**config.mk**
```make
export PLATFORM = ihp-sg13g2
export DESIGN_NAME = perf_window_ctrl
export DESIGN_NICKNAME = d
export VERILOG_FILES = /design/src/rtl/perf_pkg.sv /design/src/rtl/perf_window_ctrl.sv
export SDC_FILE = /design/constraint.sdc
export NUM_CORES = 1
export LEC_CHECK = 0
export ABC_CLOCK_PERIOD_IN_PS = 13700
export BUFFER_PORTS_ARGS = -buffer_cell sg13g2_buf_2
export CAP_MARGIN = 20
export CORE_MARGIN = 20
export CORE_UTILIZATION = 50
export CTS_BUF_LIST = sg13g2_buf_16
export DETAILED_ROUTE_END_ITERATION = 10
export PLACE_DENSITY = 0.7
export SLEW_MARGIN = 20
export SYNTH_ARGS = -nofsm -noshare
export SYNTH_HDL_FRONTEND = slang
export SYNTH_SLANG_ARGS = --single-unit
```
**constraint.sdc**
```tcl
create_clock -name clk -period 13.7 [get_ports clk]
set_clock_uncertainty 0.2 [all_clocks]
set_input_delay 1.37 -clock clk [delete_from_list [all_inputs] [get_ports clk]]
set_output_delay 1.37 -clock clk [all_outputs]
set_load 0.1 [all_outputs]
```
**src/rtl/perf_pkg.sv**
```systemverilog
// perf_pkg: shared types and defaults for the measurement-window controller.
package perf_pkg;
    localparam int COUNTER_WIDTH_DEFAULT = 32;
    typedef enum logic [1:0] {IDLE, WARMUP, RUN, DONE} perf_state_e;
    typedef enum logic [1:0] {WINDOW = 2'd0, TARGET = 2'd1, ABORT = 2'd2} perf_status_e;
endpackage

```
**src/rtl/perf_window_ctrl.sv**
```systemverilog
// perf_window_ctrl: sequences warm-up, counter snapshot and windowed delta measurement
// over free-running performance counters, returning results through valid/ready.
module perf_window_ctrl
    import perf_pkg::*;
#(
    parameter int COUNTER_WIDTH = COUNTER_WIDTH_DEFAULT
) (
    input  logic                     clk,
    input  logic                     rst,
    input  logic                     start,
    input  logic                     abort,
    input  logic [COUNTER_WIDTH-1:0] cfg_warmup_cycles,
    input  logic [COUNTER_WIDTH-1:0] cfg_window_cycles,
    input  logic [COUNTER_WIDTH-1:0] cfg_target_blocks,
    input  logic [COUNTER_WIDTH-1:0] blocks_processed,
    input  logic [COUNTER_WIDTH-1:0] cycles_elapsed,
    output logic                     busy,
    output logic                     res_valid,
    input  logic                     res_ready,
    output logic [COUNTER_WIDTH-1:0] res_blocks,
    output logic [COUNTER_WIDTH-1:0] res_cycles,
    output logic [1:0]               res_status
);
    perf_state_e               state_q, state_d;
    perf_status_e              status_q, status_d;
    logic [COUNTER_WIDTH-1:0]  warm_q, warm_d, win_q, win_d, tgt_q, tgt_d;
    logic [COUNTER_WIDTH-1:0]  base_blk_q, base_blk_d, base_cyc_q, base_cyc_d;
    logic [COUNTER_WIDTH-1:0]  res_blk_q, res_blk_d, res_cyc_q, res_cyc_d;
    logic                      valid_q, valid_d, busy_q, busy_d;
    logic [COUNTER_WIDTH-1:0]  d_blocks, d_cycles;
    logic                      hit_tgt, hit_win;

    // Modular subtraction keeps counter wrap-around transparent.
    assign d_blocks = blocks_processed - base_blk_q;
    assign d_cycles = cycles_elapsed - base_cyc_q;
    assign hit_tgt  = (tgt_q != '0) && (d_blocks >= tgt_q);
    assign hit_win  = (win_q != '0) && (d_cycles >= win_q);

    always_comb begin
        state_d    = state_q;
        status_d   = status_q;
        warm_d     = warm_q;
        win_d      = win_q;
        tgt_d      = tgt_q;
        base_blk_d = base_blk_q;
        base_cyc_d = base_cyc_q;
        res_blk_d  = res_blk_q;
        res_cyc_d  = res_cyc_q;
        valid_d    = valid_q;
        case (state_q)
            IDLE: if (start) begin
                win_d      = cfg_window_cycles;
                tgt_d      = cfg_target_blocks;
                warm_d     = cfg_warmup_cycles;
                state_d    = (cfg_warmup_cycles != '0) ? WARMUP : RUN;
                base_blk_d = blocks_processed;
                base_cyc_d = cycles_elapsed;
            end
            WARMUP: begin
                warm_d     = warm_q - 1'b1;
                base_blk_d = blocks_processed;
                base_cyc_d = cycles_elapsed;
                if (abort) begin
                    state_d   = DONE;
                    status_d  = ABORT;
                    res_blk_d = '0;
                    res_cyc_d = '0;
                    valid_d   = 1'b1;
                end else if (warm_d == '0) begin
                    state_d = RUN;
                end
            end
            RUN: if (abort || hit_tgt || hit_win) begin
                state_d   = DONE;
                status_d  = abort ? ABORT : (hit_tgt ? TARGET : WINDOW);
                res_blk_d = d_blocks;
                res_cyc_d = d_cycles;
                valid_d   = 1'b1;
            end
            DONE: if (res_ready) begin
                state_d = IDLE;
                valid_d = 1'b0;
            end
            default: state_d = IDLE;
        endcase
        busy_d = (state_d == WARMUP) || (state_d == RUN);
    end

    always_ff @(posedge clk or posedge rst) begin
        if (rst) begin
            state_q    <= IDLE;
            status_q   <= WINDOW;
            warm_q     <= '0;
            win_q      <= '0;
            tgt_q      <= '0;
            base_blk_q <= '0;
            base_cyc_q <= '0;
            res_blk_q  <= '0;
            res_cyc_q  <= '0;
            valid_q    <= 1'b0;
            busy_q     <= 1'b0;
        end else begin
            state_q    <= state_d;
            status_q   <= status_d;
            warm_q     <= warm_d;
            win_q      <= win_d;
            tgt_q      <= tgt_d;
            base_blk_q <= base_blk_d;
            base_cyc_q <= base_cyc_d;
            res_blk_q  <= res_blk_d;
            res_cyc_q  <= res_cyc_d;
            valid_q    <= valid_d;
            busy_q     <= busy_d;
        end
    end

    assign busy       = busy_q;
    assign res_valid  = valid_q;
    assign res_blocks = res_blk_q;
    assign res_cycles = res_cyc_q;
    assign res_status = status_q;
endmodule

```
==> impl_metrics.tcl, run 1 <==
set metrics [dict create \
    critPathKind "in -> reg" \
    cts_made_buffers 38 \
    yosys.area.top_type "dfrbpq_1" \
    num-fill-cells 3831 \
    fin_ws_ns 8.37 \
    cts.sinks 230 \
    ir_worst_vdd_v 0.00180 \
    syn_area_per_cell_um2 14.1 \
    cts_setup_buffers 0 \
    dp_hpwl_mm 64.4 \
    synth_commonest_cells "dfrbpq_1 (230), o21ai_1 (223), nand2_1 (183)" \
    first_pass_iters 5 \
    synth_fp_nets 2565 \
    max_clock_freq_mhz 188 \
    syn_to_final_growth_pct 4.97 \
    ant_nets 0 \
    cts-root-buf "buf_16" \
    drv_slew 0 \
    fin_util_pct 53.2 \
    pwr_density_cell_mw_per_mm2 130 \
    path_max_fanout 8 \
    clk_path_buf_depth 3 \
    cts-htree-levels 3 \
    syn_inst 2400 \
    cts_resized 0 \
    finalCritPeriodShare_pct 38.9 \
    fp.dieW_um 300 \
    ys_seq_area_share_pct 33.3 \
    p_total_mw 4.62 \
    synth_top_area_share_pct 33.3 \
    antenna_found_initial 0 \
    arrival_ns 5.27 \
    track_usage_pct 11.1 \
    cts_tree "built" \
    gr-total-overflow 0 \
    place_area_mm2 0.0336 \
    grt_pass1_vias 17200 \
    slew_headroom_pct 71.1 \
    cp_data_required_time_ns 13.64 \
    hold_viol 0 \
    io_pins 233 \
    dieArea_mm2 0.0901 \
    synth-main-ff-cell "dfrbpq_1" \
    grt_pass1_wl_mm 119 \
    worst_pin_slew_ns 0.724 \
    yosys_warnings 1 \
    leakagePower_nw 2140 \
    die_y_um 300 \
    wl_per_cell_um 30.9 \
    clkSlewWorstSetupHoldPaths_ns 0.02 \
    finalNetCount 2724 \
    synth_most_common_cell "dfrbpq_1" \
    num_rows 68 \
    min_path_type "reg -> reg" \
    fin_tns_setup_ns 0 \
    drv_fanout 0 \
    fin_cells 2561 \
    drt_iter0_markers 1371 \
    ys_types 43 \
    layout-drive-gt1-share_pct 12.7 \
    placed_cells 2519 \
    initial_core_util_pct 50.7 \
    synth_area_leaders "dfrbpq_1 (33%), o21ai_1 (6.0%), a221oi_1 (4.9%)" \
    antenna_cells 0 \
    cp-start-kind "input pin" \
    clock_latency_ns 0.26 \
    viasPerCell 7.02 \
    whs_ns 0.0819 \
    end_kind "flop" \
    setup_violations 0 \
    max_cap_violations 0 \
    drcViolationCount 0 \
    grt_max_degree 9 \
    finish.instance_area_mm2 0.0355 \
    layout_min_cycle_time_ns 5.33 \
    place_congestion 0.537 \
    synth.cell_area_mm2 0.0338 \
    well_tap_count 0 \
    vias 18000 \
    rsz0062_at_grt "false" \
    pre_cts_ws_ns 8.19 \
    place.port_buffers 232 \
    ys_ff_latch 230 \
    hold_buffers 0 \
    routed_wl_mm 79.1 \
    coreArea_mm2 0.0667 \
    outcome "finished clean" \
]
==> layer usage <==
metal	track usage, %	up-vias	wire length (um)
Metal1	-	8865	-
Metal4	0.644	26	4760
Metal2	27.4	8346	39700
Metal3	17.5	750	34600
Metal5	0	-	77
==> kinds of logic (layout without fill, tap and decap cells) <==
| family | count (synthesis) | after routing | synth area share (%) |
|---|---|---|---|
| DFF | 230 | 230 | 33.3 |
| and+or+nand+nor | 1001 | 1001 | 28.1 |
| AOI/OAI and AO/OA | 532 | 532 | 16.9 |
| xor gates and xnor gates | 84 | 84 | 3.60 |
| buffers and inverters | 467 | 628 | 13.5 |
| muxes | 86 | 86 | 4.61 |
==> area by class of cell <==
cell class,instances,area [um^2],share of cell area (%)
Sequential cell,230,11300,31.7
Multi-Input combinational cell,1703,18000,50.7
Clock inverter,1,7.26,0.0204
Inverter,172,942,2.65
Timing Repair Buffer,414,3430,9.65
Clock buffer,41,1860,5.24
==> power breakdown <==
part | switching, mW | internal [mW]
sequential | 0.223 | 1.37
combinational | 1.53 | 0.835
clock | 0.218 | 0.436
==> state kept, by name, indices dropped and copies added (netlist names) <==
name / cells
base_cyc_q: 32
warm_q: 32
base_blk_q: 32
state_q: 2
win_q: 32
tgt_q: 32
busy: 1
res_blocks: 32
res_valid: 1
res_cycles: 32
res_status: 2
==> final timing paths <==
path / start / to / slack [ns] / cells past startpoint
setup / recovery: cycles_elapsed[0] / res_blocks[13] / 8.37 / 23
hold reg to reg: warm_q[12] / warm_q[12] / 0.08 / 2
setup reg to reg: base_cyc_q[0] / res_blocks[13] / 9.29 / 22
max in group asynchronous: rst / base_cyc_q[7] / 10.64 / 8
hold / removal: warm_q[12] / warm_q[12] / 0.08 / 2
min in group asynchronous: rst / base_blk_q[30] / 1.41 / 3
==> layout by cell type, fill, tap and decap left out, types with 37 or more instances in the layout <==
cell,synthesis,final
a21oi_1,107,107
buf_2,38,232
inv_1,169,169
a21o_1,37,37
nand2b_1,93,93
nand3_1,73,73
mux2_1,86,86
a221oi_1,114,114
nor3_1,110,110
buf_16,8,41
buf_1,158,182
nor4_1,91,91
nor2b_1,57,57
nor2_1,137,137
or3_1,71,71
xnor2_1,55,55
a22oi_1,42,42
dfrbpq_1,230,230
nand2_1,183,183
o21ai_1,223,223
==> critical path: stages <==
cell and delay [ns]:
buf_2 0.07, nor2b_1 0.18, a221oi_1 0.21, buf_1 0.17
a21o_1 0.18, nand4_1 0.12, and3_2 0.20, a21o_2 0.11
nand3_1 0.13, a221oi_1 0.39, nor3_1 0.12, o21ai_1 0.31
or2_1 0.16, nand4_1 0.12, a21o_2 0.19, a21oi_2 0.09
buf_1 0.15, buf_1 0.17, buf_1 0.17, buf_1 0.19
buf_1 0.20, a221oi_1 0.11, or3_1 0.15
(Power assumes the default switching activity.)
==> run 2: changes to the inputs <==
Settings changed: ABC_CLOCK_PERIOD_IN_PS 13700 to 4500, PLACE_DENSITY 0.7 to 0.73.
Clock period 13.7 ns to 4.5 ns, I/O delays scaled along.
==> run 2 against run 1 <==
Effect of this change: count of clock-buffer cells in the layout did not move; via count rose by 0.18%; worst setup slack worse by 8.0 ns.
==> impl_metrics.tcl, run 2 (synthesis gave the netlist of run 1 again) <==
set metrics [dict create \
    outcome "finished clean" \
    fp.dieW_um 300 \
    worst_pin_slew_ns 0.878 \
    initial_core_util_pct 50.7 \
    die_y_um 300 \
    finalNetCount 2746 \
    wl_per_cell_um 30.7 \
    slew_headroom_pct 65.0 \
    place_congestion 0.525 \
    num-fill-cells 3841 \
    cts-root-buf "buf_16" \
    gr-total-overflow 0 \
    drt_iter0_markers 1334 \
    p_sw_mw 6.03 \
    grt_pass1_vias 17400 \
    p_int_mw 8.14 \
    pwr_density_cell_mw_per_mm2 397 \
    cp_data_required_time_ns 4.44 \
    routed_wl_mm 79.3 \
    fin_tns_setup_ns 0 \
    num_rows 68 \
    dieArea_mm2 0.0901 \
    clk_path_buf_depth 3 \
    cts_setup_buffers 0 \
    path_max_fanout 8 \
    antenna_cells 0 \
    clkSlewWorstSetupHoldPaths_ns 0.03 \
    arrival_ns 4.05 \
    first_pass_iters 5 \
    grt_pass1_wl_mm 120 \
    cp-start-kind "input pin" \
    well_tap_count 0 \
    multiInputGateArea_mm2 0.0180 \
    track_usage_pct 11.2 \
    layout_common_cells "buf_2 (236), dfrbpq_1 (230), o21ai_1 (223)" \
    drcViolationCount 0 \
    final-seq-area_mm2 0.0113 \
    io_pins 233 \
    end_kind "flop" \
    placed_cells 2541 \
    cts_made_buffers 38 \
    syn_to_final_growth_pct 5.54 \
    swShare_pct 42.6 \
    leakagePower_nw 2130 \
    drv_slew 0 \
    fin_cells 2583 \
    layout-drive-gt1-share_pct 12.9 \
    cts_resized 0 \
    layout_min_cycle_time_ns 4.10 \
    clock_latency_ns 0.26 \
    antenna_found_initial 0 \
    hold_buffers 0 \
    vias 18000 \
    p_comb_share_pct 51.8 \
    min_path_type "reg -> reg" \
    drv_fanout 0 \
    p_seq_share_pct 34.1 \
    cts-htree-levels 3 \
    cts_tree "built" \
    finalCritPeriodShare_pct 91.2 \
    cts.sinks 230 \
    ant_nets 0 \
    ir_worst_vdd_v 0.00579 \
    final_common_cell "buf_2" \
    hold_viol 0 \
    max_cap_violations 0 \
    place.port_buffers 232 \
    grt_max_degree 9 \
    rsz0062_at_grt "false" \
    critPathKind "in -> reg" \
    setup_violations 0 \
    dp_hpwl_mm 64.5 \
    viasPerCell 6.98 \
    max_clock_freq_mhz 244 \
    coreArea_mm2 0.0667 \
    clkPwrFrac_pct 14.1 \
]
run 2: changes by cell type in the layout (fill, tap and decap cells not counted), sizes merged:
cell  before  now
buf      455  477
run 2: path summary, 6_finish.rpt:
check	slack (ns)	depth (start not counted)	start	endpoint
min reg2reg	0.09	2	warm_q[17]	warm_q[17]
max in group asynchronous	2.66	7	rst	warm_q[4]
max reg2reg	0.40	18	base_cyc_q[6]	res_cycles[21]
min in group asynchronous	0.31	2	rst	base_cyc_q[21]
max	0.40	19	cycles_elapsed[6]	res_cycles[21]
min	0.09	2	warm_q[17]	warm_q[17]
run 2: final cells by class:
type                    count  area share [%]
flip-flops and latches    230            31.6
repair buffers            436            10.1
clock inverters             1          0.0203
clock buffers              41            5.21
multi-input cells        1703            50.4
inverters                 172            2.64
run 2: metrics by stage:
step           hold WS (ns)  worst slack [ns]  power, mW  cell area (um^2)  util (%)
2_1_floorplan        0.0605              1.12       11.3             33800         -
3_3_place_gp         0.0736             0.333       11.8             33800      50.7
3_5_place_dp         0.0818             0.221       12.1             33800      50.7
4_1_cts              0.0885             0.475       14.1             35700      53.5
5_1_grt               0.105            0.0659       15.0             35700      53.5
6_report             0.0926             0.395       14.2             35700      53.5
run 2: routing by layer:
metal	vias up	track usage (%)	routed length (um)
Metal1	8909	-	-
Metal4	10	0.982	5030
Metal2	8348	28.2	40800
Metal5	-	0	31
Metal3	752	16.8	33500
run 2: critical path: stages:
cell      delay (ns)
buf_2           0.07
xor2_1          0.29
or4_1           0.25
a21oi_2         0.06
o21ai_1         0.27
and3_2          0.23
a21o_2          0.09
nand3_1         0.13
a221oi_1        0.39
nor3_1          0.11
o21ai_1         0.32
or2_1           0.17
nand4_1         0.12
a21o_2          0.20
a21o_2          0.17
buf_1           0.17
buf_1           0.18
nor4_1          0.22
or3_1           0.15
run 2: power by group through the flow:
stage | Combinational, mW | Sequential (mW) | Clock, mW
floorplan | 5.96 | 5.30 | 0
global route | 7.98 | 4.93 | 2.07
CTS | 7.25 | 4.84 | 2.00
finish | 7.33 | 4.84 | 1.99
detailed placement | 7.22 | 4.85 | 0
global placement | 7.01 | 4.83 | 0
